**src/rtl/ftw_load_ctrl_pkg.sv**
```systemverilog
// rtl/ftw_load_ctrl_pkg.sv - shared types and width defaults for the FTW load controller
// Purpose : controller state encoding and default widths shared by the
//           controller, its host write interface and the watchdog.
// Ports   : none (package).
package ftw_ctrl_pkg;
   localparam int WORD_W_DEF  = 16;
   localparam int NWORDS_DEF  = 3;
   localparam int FTW_W_DEF   = WORD_W_DEF * NWORDS_DEF;
   localparam int TIMEOUT_DEF = 255;

   typedef enum logic [1:0] {
      IDLE    = 2'd0,
      COLLECT = 2'd1,
      ARMED   = 2'd2,
      COMMIT  = 2'd3
   } ftw_state_e;
endpackage

```
**src/rtl/ftw_load_ctrl_if.sv**
```systemverilog
// rtl/ftw_load_ctrl_if.sv - host write port bundle for the FTW load controller
// Purpose : groups the host word handshake (data/valid/ready).
// Ports   : master modport = host side (drives wr_data, wr_valid; sees wr_ready)
//           slave  modport = controller side (sees wr_data, wr_valid; drives wr_ready)
interface ftw_load_ctrl_if
   import ftw_ctrl_pkg::*;
#(
   parameter int WORD_W = WORD_W_DEF
);
   logic [WORD_W-1:0] wr_data;
   logic              wr_valid;
   logic              wr_ready;

   modport master (output wr_data, output wr_valid, input wr_ready);
   modport slave  (input wr_data, input wr_valid, output wr_ready);
endinterface

```
**src/rtl/ftw_load_ctrl_word_timeout_cnt.sv**
```systemverilog
// rtl/ftw_load_ctrl_word_timeout_cnt.sv - inter-word watchdog for the FTW load controller
// Purpose : counts consecutive idle cycles between words of one FTW.
// Ports   : clk, rst_n (async, active-low)
//           clr_i - restart the count from zero
//           en_i  - one more idle cycle elapsed
//           tc_o  - combinational pulse on the TIMEOUT-th consecutive idle cycle
module word_timeout_cnt #(
   parameter  int TIMEOUT = 255,
   localparam int CW      = $clog2(TIMEOUT + 1)
) (
   input  logic clk,
   input  logic rst_n,
   input  logic clr_i,
   input  logic en_i,
   output logic tc_o
);
   logic [CW-1:0] cnt_q, cnt_d;

   // cnt_q holds the idle cycles already seen, so the current idle cycle is
   // the TIMEOUT-th one when cnt_q is TIMEOUT-1.
   assign tc_o = en_i && (cnt_q == CW'(TIMEOUT - 1));

   always_comb begin
      cnt_d = cnt_q;
      if (clr_i || tc_o) begin
         cnt_d = '0;
      end else if (en_i) begin
         cnt_d = cnt_q + 1'b1;
      end
   end

   always_ff @(posedge clk or negedge rst_n) begin
      if (!rst_n) begin
         cnt_q <= '0;
      end else begin
         cnt_q <= cnt_d;
      end
   end
endmodule

```
**src/rtl/ftw_load_ctrl.sv**
```systemverilog
// rtl/ftw_load_ctrl.sv - assembles a 48-bit FTW from host words and commits it atomically
// Purpose : collects NWORDS host words (least-significant first) into ftw_out_o
//           and issues a one-cycle ftw_en_o so the downstream latch updates atomically.
// Config  : FTW_SYNC_COMMIT_EN - when defined, wait in ARMED for sync_pulse_i
//           before committing; when undefined the last word commits directly.
// Ports   : clk, rst_n     - clock, async active-low reset
//           wr_if          - host word handshake (slave modport)
//           abort_i        - drop the partial FTW (COLLECT/ARMED only)
//           sync_pulse_i   - commit qualifier (only with FTW_SYNC_COMMIT_EN)
//           ftw_out_o      - assembled FTW, valid while ftw_en_o=1
//           ftw_en_o       - one-cycle commit strobe
//           busy_o         - state is not IDLE
//           err_timeout_o  - one-cycle pulse on inter-word timeout
//           commit_cnt_o   - wrapping commit count
module ftw_load_ctrl
   import ftw_ctrl_pkg::*;
#(
   parameter int WORD_W  = WORD_W_DEF,
   parameter int FTW_W   = FTW_W_DEF,
   parameter int NWORDS  = NWORDS_DEF,
   parameter int TIMEOUT = TIMEOUT_DEF
) (
   input  logic             clk,
   input  logic             rst_n,
   ftw_load_ctrl_if.slave   wr_if,
   input  logic             abort_i,
   input  logic             sync_pulse_i,
   output logic [FTW_W-1:0] ftw_out_o,
   output logic             ftw_en_o,
   output logic             busy_o,
   output logic             err_timeout_o,
   output logic [7:0]       commit_cnt_o
);
   localparam int IDX_W = $clog2(NWORDS);

   ftw_state_e       state_q, state_d;
   logic [IDX_W-1:0] idx_q, idx_d;
   logic [FTW_W-1:0] ftw_q, ftw_d;
   logic             ftw_en_q, ftw_en_d;
   logic             busy_q, busy_d;
   logic             err_q, err_d;
   logic [7:0]       commit_q, commit_d;

   logic accept;
   logic wd_clr, wd_en, wd_tc;

`ifndef FTW_SYNC_COMMIT_EN
   logic unused_sync;
   assign unused_sync = sync_pulse_i;
`endif

   assign wr_if.wr_ready = (state_q == IDLE) || (state_q == COLLECT);
   assign accept         = wr_if.wr_valid && wr_if.wr_ready;

   word_timeout_cnt #(.TIMEOUT(TIMEOUT)) u_word_timeout_cnt (
      .clk   (clk),
      .rst_n (rst_n),
      .clr_i (wd_clr),
      .en_i  (wd_en),
      .tc_o  (wd_tc)
   );

   always_comb begin
      state_d  = state_q;
      idx_d    = idx_q;
      ftw_d    = ftw_q;
      commit_d = commit_q;
      err_d    = 1'b0;
      wd_clr   = 1'b1;
      wd_en    = 1'b0;

      case (state_q)
         IDLE: begin
            if (accept) begin
               ftw_d[WORD_W-1:0] = wr_if.wr_data;
               idx_d             = IDX_W'(1);
               state_d           = COLLECT;
            end
         end
         COLLECT: begin
            wd_clr = 1'b0;
            if (abort_i) begin
               // abort wins over a coincident accept: the word is dropped
               wd_clr  = 1'b1;
               idx_d   = '0;
               state_d = IDLE;
            end else if (accept) begin
               ftw_d[WORD_W*int'(idx_q) +: WORD_W] = wr_if.wr_data;
               wd_clr = 1'b1;
               if (idx_q == IDX_W'(NWORDS - 1)) begin
                  idx_d = '0;
`ifdef FTW_SYNC_COMMIT_EN
                  state_d = ARMED;
`else
                  state_d = COMMIT;
`endif
               end else begin
                  idx_d = idx_q + 1'b1;
               end
            end else begin
               wd_en = 1'b1;
               if (wd_tc) begin
                  err_d   = 1'b1;
                  idx_d   = '0;
                  state_d = IDLE;
               end
            end
         end
         ARMED: begin
`ifdef FTW_SYNC_COMMIT_EN
            if (abort_i) begin
               state_d = IDLE;
            end else if (sync_pulse_i) begin
               state_d = COMMIT;
            end
`else
            state_d = IDLE;
`endif
         end
         COMMIT: begin
            commit_d = commit_q + 8'd1;
            state_d  = IDLE;
         end
         default: state_d = IDLE;
      endcase

      // strobe and busy are registered from the next state so they line up
      // with the state they describe
      ftw_en_d = (state_d == COMMIT);
      busy_d   = (state_d != IDLE);
   end

   always_ff @(posedge clk or negedge rst_n) begin
      if (!rst_n) begin
         state_q  <= IDLE;
         idx_q    <= '0;
         ftw_q    <= '0;
         ftw_en_q <= 1'b0;
         busy_q   <= 1'b0;
         err_q    <= 1'b0;
         commit_q <= '0;
      end else begin
         state_q  <= state_d;
         idx_q    <= idx_d;
         ftw_q    <= ftw_d;
         ftw_en_q <= ftw_en_d;
         busy_q   <= busy_d;
         err_q    <= err_d;
         commit_q <= commit_d;
      end
   end

   assign ftw_out_o     = ftw_q;
   assign ftw_en_o      = ftw_en_q;
   assign busy_o        = busy_q;
   assign err_timeout_o = err_q;
   assign commit_cnt_o  = commit_q;
endmodule

```
**src/flat_wrapper.sv**
```systemverilog
// flat-port wrapper written by rule: the top's interface ports become plain ports
module ftw_load_ctrl_flat import ftw_ctrl_pkg::*;
#(
   parameter int WORD_W  = WORD_W_DEF,
   parameter int FTW_W   = FTW_W_DEF,
   parameter int NWORDS  = NWORDS_DEF,
   parameter int TIMEOUT = TIMEOUT_DEF
)
  (clk, rst_n, abort_i, sync_pulse_i, ftw_out_o, ftw_en_o, busy_o, err_timeout_o, commit_cnt_o, wr_if_wr_data, wr_if_wr_valid, wr_if_wr_ready);
  ftw_load_ctrl_if #(.WORD_W(WORD_W)) wr_if_i ();
  input  logic clk;
  input  logic rst_n;
  input  logic abort_i;
  input  logic sync_pulse_i;
  output logic [FTW_W-1:0] ftw_out_o;
  output logic ftw_en_o;
  output logic busy_o;
  output logic err_timeout_o;
  output logic [7:0] commit_cnt_o;
  input wire logic [$bits(wr_if_i.wr_data)-1:0] wr_if_wr_data;
  input wire logic [$bits(wr_if_i.wr_valid)-1:0] wr_if_wr_valid;
  output wire logic [$bits(wr_if_i.wr_ready)-1:0] wr_if_wr_ready;
  assign wr_if_i.wr_data = wr_if_wr_data;
  assign wr_if_i.wr_valid = wr_if_wr_valid;
  assign wr_if_wr_ready = wr_if_i.wr_ready;
  ftw_load_ctrl #(.WORD_W(WORD_W), .FTW_W(FTW_W), .NWORDS(NWORDS), .TIMEOUT(TIMEOUT)) u_core (.clk(clk), .rst_n(rst_n), .wr_if(wr_if_i), .abort_i(abort_i), .sync_pulse_i(sync_pulse_i), .ftw_out_o(ftw_out_o), .ftw_en_o(ftw_en_o), .busy_o(busy_o), .err_timeout_o(err_timeout_o), .commit_cnt_o(commit_cnt_o));
endmodule
```
**config.mk**
```make
export PLATFORM = asap7
export DESIGN_NAME = ftw_load_ctrl_flat
export DESIGN_NICKNAME = d
export VERILOG_FILES = /design/src/rtl/ftw_load_ctrl_pkg.sv /design/src/rtl/ftw_load_ctrl_if.sv /design/src/rtl/ftw_load_ctrl_word_timeout_cnt.sv /design/src/rtl/ftw_load_ctrl.sv /design/src/flat_wrapper.sv
export SDC_FILE = /design/constraint.sdc
export NUM_CORES = 1
export LEC_CHECK = 0
export BUFFER_PORTS_ARGS = -buffer_cell BUFx2_ASAP7_75t_R
export CORE_UTILIZATION = 45
export CORNER = BC
export DETAILED_ROUTE_END_ITERATION = 12
export PLACE_DENSITY = 0.81
export SLEW_MARGIN = 30
export SYNTH_ARGS = -nofsm -noshare
export SYNTH_HDL_FRONTEND = slang
export SYNTH_SLANG_ARGS = --single-unit
```
**constraint.sdc**
```tcl
# times in ps, capacitances in fF
create_clock -name clk -period 450 [get_ports clk]
set_input_delay 45 -clock clk [delete_from_list [all_inputs] [get_ports clk]]
set_output_delay 45 -clock clk [all_outputs]
set_load 2 [all_outputs]
```
==> run_results.csv, run 1 <==
group,metric,value,unit
clock_tree,clk_pin_slew,28,ps
pwr,p_leak,26.0,nW
finish,fin_nets,473,
placement,numPortBuffers,79,
pwr,power_frac_seq,0.413,
pwr,switching_share,0.344,
detailed_routing,wl_m2,349,um
worst_setup_path,critPathRequiredTime,483,ps
pwr,irDropWorstVdd,3910,uV
floorplanning,die_w,12.0,um
worst_setup_path,max_stage_delay,97,ps
timing,post-route-period-util,0.587,
synth,synthDistinctLibCells,28,
synth,synth-seq-cells,69,
pwr,pwr-share-clk,0.212,
clock_tree,clockBufferDepth,2,
clock_tree,cts_tree,"done",
worst_setup_path,arrival,297,ps
floorplanning,die_h,12.0,um
finish,areaGrowthSynthToFinish,26.2,%
synth,netlist_instances,304,
worst_setup_path,cpLargestDelayFamily,"flip-flops",
timing,final.min_clock_period,264,ps
worst_setup_path,cp_slowest_cell,"DFFASRHQNx1",
floorplanning,core-area,97.1,um2
synth,syn_area,45.4,um2
timing,timing.fmax,3790,MHz
timing,slew_headroom,0.605,
floorplanning,num_rows,36,
timing,setup_tns,0,ps
synth,synth-seq-area-share,0.576,
clock_tree,htreeDepth,3,
detailed_routing,via_count,3174,
detailed_routing,avgViaCountPerCell,6.00,
synth,yosysWarnings,1,
min_path,hp-class,"in2async",
pwr,switchingPower,0.253,mW
detailed_routing,wl_m4,78,um
finish,nFillCells,528,
timing,skew,3.73,ps
clock_tree,holdBufCountCts,0,
clock_tree,root_buffer,"BUFx2",
timing,worst_slew_pin_slew,126,ps
pwr,p_int,0.482,mW
grt,grt_pass1_vias,3033,
finish,drive_gt1_frac,0.341,
timing,rsz0062_at_grt,"false",
clock_tree,clk_latency,46,ps
detailed_routing,post_drt_wl_per_cell,1.70,um
floorplanning,start_util,0.467,
detailed_routing,dr.pass1.iters,3,
timing,finalHoldViolations,0,
timing,setup_viol,0,
floorplanning,die_area,145,um2
placement,hpwlAfterDp,635,um
pwr,finalPower,0.735,mW
grt,grt_max_degree,70,
clock_tree,clock_sinks,69,
placement,dpl_cell_area,55.1,um2
synth,synth_ff_type,"DFFASRHQNx1",
synth,synth_common_cells,"DFFASRHQNx1 (69), INVx1 (64), AO21x1 (35)",
synth,synth.area.top_cells,"DFFASRHQNx1 (58%), AO21x1 (6.7%), INVx1 (6.2%)",
grt,gr-total-overflow,0,
worst_setup_path,cp_cell_sequence,"INVx1 -> OR5x1 -> INVx4 -> OA21x2",
detailed_routing,first_iter_violations,74,
timing,holdWs,4.27,ps
clock_tree,cts_made_buffers,9,
worst_setup_path,cp-end-kind,"flip-flop",
synth,synth.top_cell.area_share,0.576,
grt,grt_pass1_wl,1.47,mm
timing,drv_slew,0,
status,status,"finished clean",
finish,final_util,0.590,
finish,insertedDiodeCount,0,
synth,yosysMostFrequentCell,"DFFASRHQNx1",
worst_setup_path,crit_type,"reg2reg",
finish,design_area,57.3,um2
clock_tree,ctsResizeCount,0,
worst_setup_path,worst_setup_path_start_kind,"flip-flop",
placement,place.gp.congestion,0.519,
synth,synth_area_per_cell,0.149,um2
clock_tree,cts_setup_buffers,0,
detailed_routing,wirelength,899,um
pwr,comb_power_share,0.375,
synth,yosysTopAreaCell,"DFFASRHQNx1",
job,drv_cap,0,
floorplanning,ios,81,
worst_setup_path,critPathBufInv,2,
synth,async_flop_share,1.00,
worst_setup_path,crit_fanout,20,
pwr,p_per_area,12800,nW/um2
detailed_routing,drc,0,
grt,grt_usage,0.0778,
detailed_routing,postRouteAntennaNets,0,
detailed_routing,routed-wl-m3,429,um
[logic make-up (layout without fill, tap and decap cells)]
kind of cell | after synthesis | after routing | synth area share
AOI/OAI and AO/OA | 60 | 60 | 0.128
other | 1 | 69 | 0.000964
DFF | 69 | 69 | 0.576
and+or+nand+nor | 88 | 88 | 0.176
xor gates and xnor gates | 8 | 8 | 0.0286
buffers and inverters | 78 | 163 | 0.0899
[cell usage in the layout (no fill, tap or decap), types with 2 or more instances in the layout]
cell type / n
AND2x2: 20
AND3x1: 20
AO21x1: 35
BUFx2: 88
BUFx8: 2
DFFASRHQNx1: 69
INVx1: 64
INVx3: 2
INVx4: 3
NAND2x1: 7
NOR2x1: 2
OA211x2: 2
OA21x2: 20
OAI21x1: 2
OR2x2: 5
OR3x1: 23
OR4x1: 4
OR5x1: 4
TIEHIx1: 69
XNOR2x2: 5
XOR2x2: 2
[worst reg2reg max path: cells and delay by family (launching register included)]
| family | cells | stage delay [ps] |
|---|---|---|
| AOI/OAI and AO/OA | 1 | 25 |
| buffers and inverters | 2 | 58 |
| DFF | 1 | 97 |
| and+or+nand+nor | 1 | 71 |
[layer usage]
metal | up-vias | GRT usage | part of all wire
M7 | - | 0 | 0
M6 | 0 | 0 | 0
M5 | 0 | 0.0342 | 0.048
M4 | 55 | 0.0234 | 0.087
M3 | 196 | 0.150 | 0.48
M2 | 1734 | 0.175 | 0.39
M1 | 1189 | - | -
[final cells by class]
type	count	area [um2]	area share
clock buffer	12	1.24	0.0216
clock inverter	4	0.350	0.00611
inverter	66	2.96	0.0517
multi-input combinational	156	15.1	0.264
sequential	69	26.2	0.457
tap	72	2.10	0.0367
tie	69	3.02	0.0527
timing repair buffer	81	6.34	0.111
[power groups by stage]
stage | registers, mW | logic [mW] | clock network [mW]
detailed placement | 0.311 | 0.275 | 0
global route | 0.307 | 0.290 | 0.164
CTS | 0.305 | 0.276 | 0.158
floorplan | 0.302 | 0.189 | 0
global placement | 0.310 | 0.272 | 0
finish | 0.304 | 0.276 | 0.156
[sequential cells by signal, summed over array words and instances, names as in the netlist]
signal	count
u_core.ftw_out_o	48
u_core.commit_cnt_o	8
u_core.u_word_timeout_cnt.cnt_q	8
u_core.idx_q	2
u_core.err_timeout_o	1
u_core.ftw_en_o	1
u_core.state_q	1
[per-stage QoR]
stage / instances / setup slack (ps)
after floorplan: 372 / 264
after CTS: 527 / 187
after global placement: 511 / 195
after global routing: 529 / 175
after detailed placement: 511 / 192
final: 529 / 186
[path summary, 6_finish.rpt]
kind                                               startpoint                                  to  slack (ps)  cells after the start
max                               u_core.idx_q[0]$_DFFE_PN0P_    u_core.ftw_out_o[35]$_DFFE_PN0P_         186                      4
max in group asynchronous                               rst_n      u_core.err_timeout_o$_DFF_PN0_         377                      2
min reg2reg                u_core.commit_cnt_o[7]$_DFFE_PN0P_  u_core.commit_cnt_o[7]$_DFFE_PN0P_          42                      2
min in group clk                            wr_if_wr_data[13]    u_core.ftw_out_o[45]$_DFFE_PN0P_          10                      2
max reg2reg                       u_core.idx_q[0]$_DFFE_PN0P_    u_core.ftw_out_o[35]$_DFFE_PN0P_         186                      4
min                                                     rst_n    u_core.ftw_out_o[45]$_DFFE_PN0P_           4                      1
(Power assumes the default switching activity.)
==> run 2, diff against run 1 <==
==> constraint.sdc (replaced) <==
# times in ps, capacitances in fF
create_clock -name clk -period 270 [get_ports clk]
set_input_delay 27 -clock clk [delete_from_list [all_inputs] [get_ports clk]]
set_output_delay 27 -clock clk [all_outputs]
set_load 2 [all_outputs]
==> run 2 against run 1 <==
Net effect: global-route usage up 0.12 points; via count is 1.6% higher; worst hold slack hardly changed; flip-flop and latch count stayed put; clock-buffer cell count is 1 higher; sequential power grew 63%; clock skew is 0.16 ps higher; die area did not move; core utilization rose by 1.1 points; worst setup slack got worse by 130 ps; critical endpoint is now u_core.ftw_out_o[3]$_DFFE_PN0P_; largest power group unchanged.
==> run_results.csv, run 2 (synthesized netlist as in run 1, its figures left out) <==
group,metric,value,unit
finish,final_cells,546,
placement,numPortBuffers,79,
worst_setup_path,endpoint,"u_core.ftw_out_o[3]$_DFFE_PN0P_",
pwr,switchingPower,0.411,mW
detailed_routing,post_drt_wl_per_cell,1.67,um
floorplanning,die_w,12.0,um
clock_tree,cts_tree,"done",
pwr,p_per_area,21200,nW/um2
finish,largest_reg_flops,48,
floorplanning,die_area,145,um2
status,status,"finished clean",
timing,timing.fmax,4690,MHz
floorplanning,ios,81,
placement,place.gp.congestion,0.527,
grt,grt_pass1_wl,1.50,mm
pwr,power_frac_seq,0.401,
clock_tree,cts_made_buffers,9,
worst_setup_path,crit_type,"reg2reg",
detailed_routing,drc,0,
timing,worst_slew_pin_slew,143,ps
timing,final.min_clock_period,213,ps
floorplanning,start_util,0.467,
clock_tree,root_buffer,"BUFx2",
placement,hpwlAfterDp,657,um
pwr,switching_share,0.332,
timing,slew_headroom,0.552,
timing,setup_viol,0,
finish,insertedDiodeCount,0,
detailed_routing,postRouteAntennaNets,0,
timing,rsz0062_at_grt,"false",
worst_setup_path,max_stage_delay,71,ps
pwr,comb_power_share,0.383,
grt,gr-total-overflow,0,
finish,mostFrequentLayoutCell,"BUFx2",
finish,nFillCells,525,
worst_setup_path,arrival,245,ps
clock_tree,htreeDepth,3,
timing,finalHoldViolations,0,
detailed_routing,via_count,3224,
floorplanning,die_h,12.0,um
worst_setup_path,rr_endpoint,"u_core.ftw_out_o[3]$_DFFE_PN0P_",
clock_tree,clk_latency,45,ps
clock_tree,clk_pin_slew,24,ps
worst_setup_path,cp_slowest_cell,"DFFASRHQNx1",
pwr,pwr-share-clk,0.215,
clock_tree,ctsResizeCount,0,
worst_setup_path,crit_fanout,17,
worst_setup_path,critPathLaunch,"u_core.ftw_en_o$_DFF_PN0_",
worst_setup_path,worst_setup_path_start_kind,"flip-flop",
timing,setup_tns,0,ps
detailed_routing,avgViaCountPerCell,5.90,
detailed_routing,dr.pass1.iters,3,
worst_setup_path,cp_cell_sequence,"AND2x2 -> NAND2x1 -> OA21x2",
worst_setup_path,critPathBufInv,0,
worst_setup_path,reg2reg_depth,3,
grt,grt_max_degree,45,
timing,drv_slew,0,
min_path,hp-class,"in2reg",
job,drv_cap,0,
clock_tree,clockBufferDepth,2,
min_path,min_from,"wr_if_wr_data[4]",
pwr,p_int,0.827,mW
detailed_routing,wirelength,912,um
timing,holdWs,4.24,ps
floorplanning,num_rows,36,
timing,skew,3.89,ps
pwr,p_leak,26.7,nW
finish,areaGrowthSynthToFinish,28.5,%
pwr,irDropWorstVdd,7530,uV
detailed_routing,first_iter_violations,76,
finish,drive_gt1_frac,0.365,
worst_setup_path,timing.rr.start,"u_core.ftw_en_o$_DFF_PN0_",
worst_setup_path,crit_cells,3,
timing,post-route-period-util,0.790,
finish,fin_nets,491,
worst_setup_path,cpLargestDelayFamily,"simple AND/OR/NAND/NOR gates",
worst_setup_path,ff2ff_setup_slack,57,ps
worst_setup_path,critPathRequiredTime,302,ps
worst_setup_path,cp-end-kind,"flip-flop",
floorplanning,core-area,97.1,um2
grt,grt_usage,0.0790,
placement,dp.cells,515,
finish,final_util,0.600,
clock_tree,clock_sinks,69,
finish,layout_common_cells,"BUFx2 (104), DFFASRHQNx1 (69), TIEHIx1 (69)",
grt,grt_pass1_vias,3152,
pwr,finalPower,1.24,mW
[run 2: worst register-to-register path: cells and delay by family, from the launching register on]
| family | cells | stage delay [ps] |
|---|---|---|
| AND/OR/NAND/NOR | 2 | 99 |
| AO/OA/AOI/OAI | 1 | 31 |
| flip-flops | 1 | 71 |
[run 2: what timing repair did]
action                                 CTS  global route
setup buffers                            0             0
endpoints found under the hold margin   16             1
hold buffers                            15             1
[run 2: worst min-delay path by stage]
stage | end | cells after the start
after global placement | u_core.commit_cnt_o[7]$_DFFE_PN0P_ | 2
after CTS | u_core.err_timeout_o$_DFF_PN0_ | 3
final | u_core.ftw_out_o[4]$_DFFE_PN0P_ | 3
after floorplan | u_core.commit_cnt_o[0]$_DFFE_PN0P_ | 0
after detailed placement | u_core.commit_cnt_o[7]$_DFFE_PN0P_ | 2
after global routing | u_core.ftw_out_o[4]$_DFFE_PN0P_ | 3
[run 2: metrics by stage]
stage	setup WS (ps)	area (um2)
global route	49.4	58.3
global placement	63.4	55.5
finish	56.7	58.3
floorplan	84.3	48.4
CTS	57.5	58.2
detailed placement	62.1	55.5
[run 2: final cells by class]
class                      instances  area, um2  area share
tie                               69       3.02      0.0518
sequential                        69       26.2       0.449
tap                               72       2.10      0.0360
clock inverter                     2      0.160     0.00275
clock buffer                      13       1.47      0.0253
timing repair buffer              99       7.33       0.126
inverter                          66       2.96      0.0508
multi-input combinational        156       15.1       0.259
[run 2: power by group through the flow]
stage	combinational (mW)	sequential (mW)	clock (mW)
2_1_floorplan	0.315	0.504	0
5_1_grt	0.497	0.502	0.282
3_3_place_gp	0.466	0.507	0
6_report	0.474	0.497	0.266
4_1_cts	0.477	0.497	0.270
3_5_place_dp	0.470	0.508	0
[run 2: layer usage]
layer	wire, um	global-route usage	vias to the layer above
M7	0	0	-
M6	0	0	0
M5	44	0.0325	0
M4	81	0.0236	55
M3	448	0.156	195
M2	339	0.176	1749
M1	-	-	1225
==> run 3, diff against run 2 <==
--- a/config.mk
+++ b/config.mk
@@ -5,11 +5,12 @@
 export SDC_FILE = /design/constraint.sdc
 export NUM_CORES = 1
 export LEC_CHECK = 0
+export ABC_AREA = 1
 export BUFFER_PORTS_ARGS = -buffer_cell BUFx2_ASAP7_75t_R
 export CORE_UTILIZATION = 45
 export CORNER = BC
 export DETAILED_ROUTE_END_ITERATION = 12
-export PLACE_DENSITY = 0.81
+export PLACE_DENSITY = 0.84
 export SLEW_MARGIN = 30
 export SYNTH_ARGS = -nofsm -noshare
 export SYNTH_HDL_FRONTEND = slang
==> constraint.sdc (replaced) <==
# times in ps, capacitances in fF
create_clock -name clk -period 196 [get_ports clk]
set_input_delay 19.6 -clock clk [delete_from_list [all_inputs] [get_ports clk]]
set_output_delay 19.6 -clock clk [all_outputs]
set_load 2 [all_outputs]
==> run 3 against run 2 <==
Net effect: via count up 1.7%; non-clock buffer count up 30; largest cell class unchanged; synthesized cell count up 7.6%.
==> run_results.csv, run 3 <==
group,metric,value,unit
floorplanning,start_util,0.465,
status,status,"finished clean",
timing,setup_viol,0,
floorplanning,ios,81,
placement,numPortBuffers,79,
worst_setup_path,ff2ff_setup_slack,6,ps
timing,skew,3.81,ps
placement,hpwlAfterDp,652,um
pwr,irDropWorstVdd,10200,uV
clock_tree,clk_latency,46,ps
synth,synth_ff_type,"DFFASRHQNx1",
finish,areaGrowthSynthToFinish,31.4,%
grt,grt_max_degree,34,
worst_setup_path,reg2reg_depth,7,
synth,synth.area.top_cells,"DFFASRHQNx1 (55%), NOR2x1 (9.5%), INVx1 (7.7%)",
timing,worst_slew_pin_slew,75.3,ps
timing,timing.fmax,5270,MHz
detailed_routing,dr.pass1.iters,3,
floorplanning,core-area,102,um2
detailed_routing,avgViaCountPerCell,5.44,
finish,drive_gt1_frac,0.319,
synth,netlist_instances,327,
clock_tree,cts_made_buffers,9,
synth,synth-seq-area-share,0.549,
timing,final.min_clock_period,190,ps
detailed_routing,first_iter_violations,90,
clock_tree,cts_tree,"done",
detailed_routing,top_layer_used,"M5",
synth,async_flop_share,1.00,
pwr,p_per_area,24900,nW/um2
clock_tree,htreeDepth,3,
timing,post-route-period-util,0.968,
synth,synthDistinctLibCells,25,
clock_tree,clockBufferDepth,2,
synth,synth_common_cells,"INVx1 (84), DFFASRHQNx1 (69), NOR2x1 (52)",
placement,place.gp.congestion,0.515,
pwr,finalPower,1.56,mW
synth,yosysWarnings,1,
pwr,p_leak,27.8,nW
synth,yosysMostFrequentCell,"INVx1",
synth,syn_area,47.7,um2
worst_setup_path,crit_type,"reg2reg",
timing,slew_headroom,0.765,
finish,fin_nets,546,
timing,timing.final.ws_setup,6.31,ps
clock_tree,clk_pin_slew,24,ps
finish,mostFrequentLayoutCell,"BUFx2",
worst_setup_path,arrival,231,ps
job,drv_cap,0,
detailed_routing,wirelength,895,um
timing,finalHoldViolations,0,
synth,synth_area_per_cell,0.146,um2
grt,grt_usage,0.0769,
floorplanning,num_rows,37,
worst_setup_path,cp-end-kind,"flip-flop",
clock_tree,clock_sinks,69,
detailed_routing,post_drt_wl_per_cell,1.48,um
floorplanning,die_w,12.3,um
clock_tree,root_buffer,"BUFx2",
timing,rsz0062_at_grt,"false",
timing,drv_slew,0,
grt,grt_pass1_wl,1.49,mm
synth,synth-seq-cells,69,
finish,insertedDiodeCount,0,
floorplanning,die_area,151,um2
grt,gr-total-overflow,0,
finish,nFillCells,530,
detailed_routing,postRouteAntennaNets,0,
floorplanning,die_h,12.3,um
synth,synth.top_cell.area_share,0.549,
grt,grt_pass1_vias,3332,
timing,setup_tns,0,ps
synth,yosysTopAreaCell,"DFFASRHQNx1",
placement,dp_slack,6.03,ps
detailed_routing,wl_m4,76,um
detailed_routing,drc,0,
min_path,worstHoldPathCells,5,
worst_setup_path,critPathRequiredTime,238,ps
detailed_routing,routed-wl-m3,474,um
min_path,hp-class,"in2reg",
detailed_routing,via_count,3278,
finish,largest_reg_flops,48,
finish,layout_common_cells,"BUFx2 (126), INVx1 (84), DFFASRHQNx1 (69), TIEHIx1 (69), NOR2x1 (52)",
detailed_routing,wl_m2,296,um
worst_setup_path,crit_fanout,33,
worst_setup_path,worst_setup_path_start_kind,"flip-flop",
run 3: changes by cell type in the layout (fill, tap and decap cells not counted), moves of 6 or more:
cell | before | now
NOR2x1 | 2 | 52
BUFx2 | 104 | 126
INVx1 | 64 | 84
XOR2x2 | 2 | 9
BUFx3 | 3 | 9
AND2x2 | 20 | 4
NAND2x1 | 7 | 20
OA21x2 | 20 | 2
OR3x1 | 23 | 0
OAI21x1 | 2 | 21
AND3x1 | 20 | 0
run 3: worst max-delay path, cell delays in order, from the launching register on:
cell and delay, ps:
DFFASRHQNx1 59, INVx4 9, NOR2x2 11, NAND2x2 12, OR4x1 27, BUFx10 27
NAND2x1 19, OAI21x1 11
run 3: metrics by stage:
| stage | instance area (um2) | utilization | cells | hold slack (ps) |
|---|---|---|---|---|
| CTS | 62.3 | 0.608 | 599 | 1.82 |
| finish | 62.7 | 0.611 | 603 | 8.42 |
| detailed placement | 58.3 | 0.569 | 548 | 32.0 |
| global placement | 58.3 | 0.569 | 548 | 31.8 |
| global route | 62.7 | 0.611 | 603 | 3.87 |
| floorplan | 50.7 | - | 395 | 2.70 |
run 3: power by group:
part	total, mW	switching, mW	internal, mW
Sequential	0.642	0.0579	0.584
Clock	0.321	0.188	0.133
Combinational	0.599	0.336	0.264
run 3: path summary, 6_finish.rpt:
| path | start | to |
|---|---|---|
| min in group asynchronous | rst_n | u_core.u_word_timeout_cnt.cnt_q[1]$_DFF_PN0_ |
| setup reg to reg | u_core.ftw_en_o$_DFF_PN0_ | u_core.ftw_out_o[26]$_DFFE_PN0P_ |
| setup / recovery | u_core.ftw_en_o$_DFF_PN0_ | u_core.ftw_out_o[26]$_DFFE_PN0P_ |
| hold reg to reg | u_core.idx_q[0]$_DFFE_PN0P_ | u_core.idx_q[0]$_DFFE_PN0P_ |
| hold / removal | abort_i | u_core.state_q[0]$_DFF_PN0_ |
| max in group asynchronous | rst_n | u_core.ftw_out_o[1]$_DFFE_PN0P_ |
run 3: cells by family after synthesis:
| kind of cell | synth area share |
|---|---|
| and+or+nand+nor | 0.183 |
| xor gates and xnor gates | 0.0336 |
| buffers and inverters | 0.108 |
| other | 0.000917 |
| AOI/OAI and AO/OA | 0.126 |
| DFF | 0.549 |
run 3: cell type report:
cell class	count	area, um2	share of cell area
Clock buffer	12	1.14	0.0181
Clock inverter	3	0.233	0.00372
Inverter	85	3.76	0.0600
Multi-Input combinational cell	162	16.3	0.260
Sequential cell	69	26.2	0.417
Tap cell	74	2.16	0.0344
Tie cell	69	3.02	0.0482
Timing Repair Buffer	129	9.89	0.158
run 3: what timing repair did:
action	in CTS	in global routing
endpoints found under the setup margin	0	22
setup buffers	0	3
hold buffers	36	1
hold endpoints to repair	58	4
resized for setup	0	2
run 3: per-layer routing:
metal  up-vias  track usage
M3         195        0.170
M4          60       0.0226
M1        1285            -
M7           -            0
M6           0            0
M5           0       0.0313
M2        1738        0.151
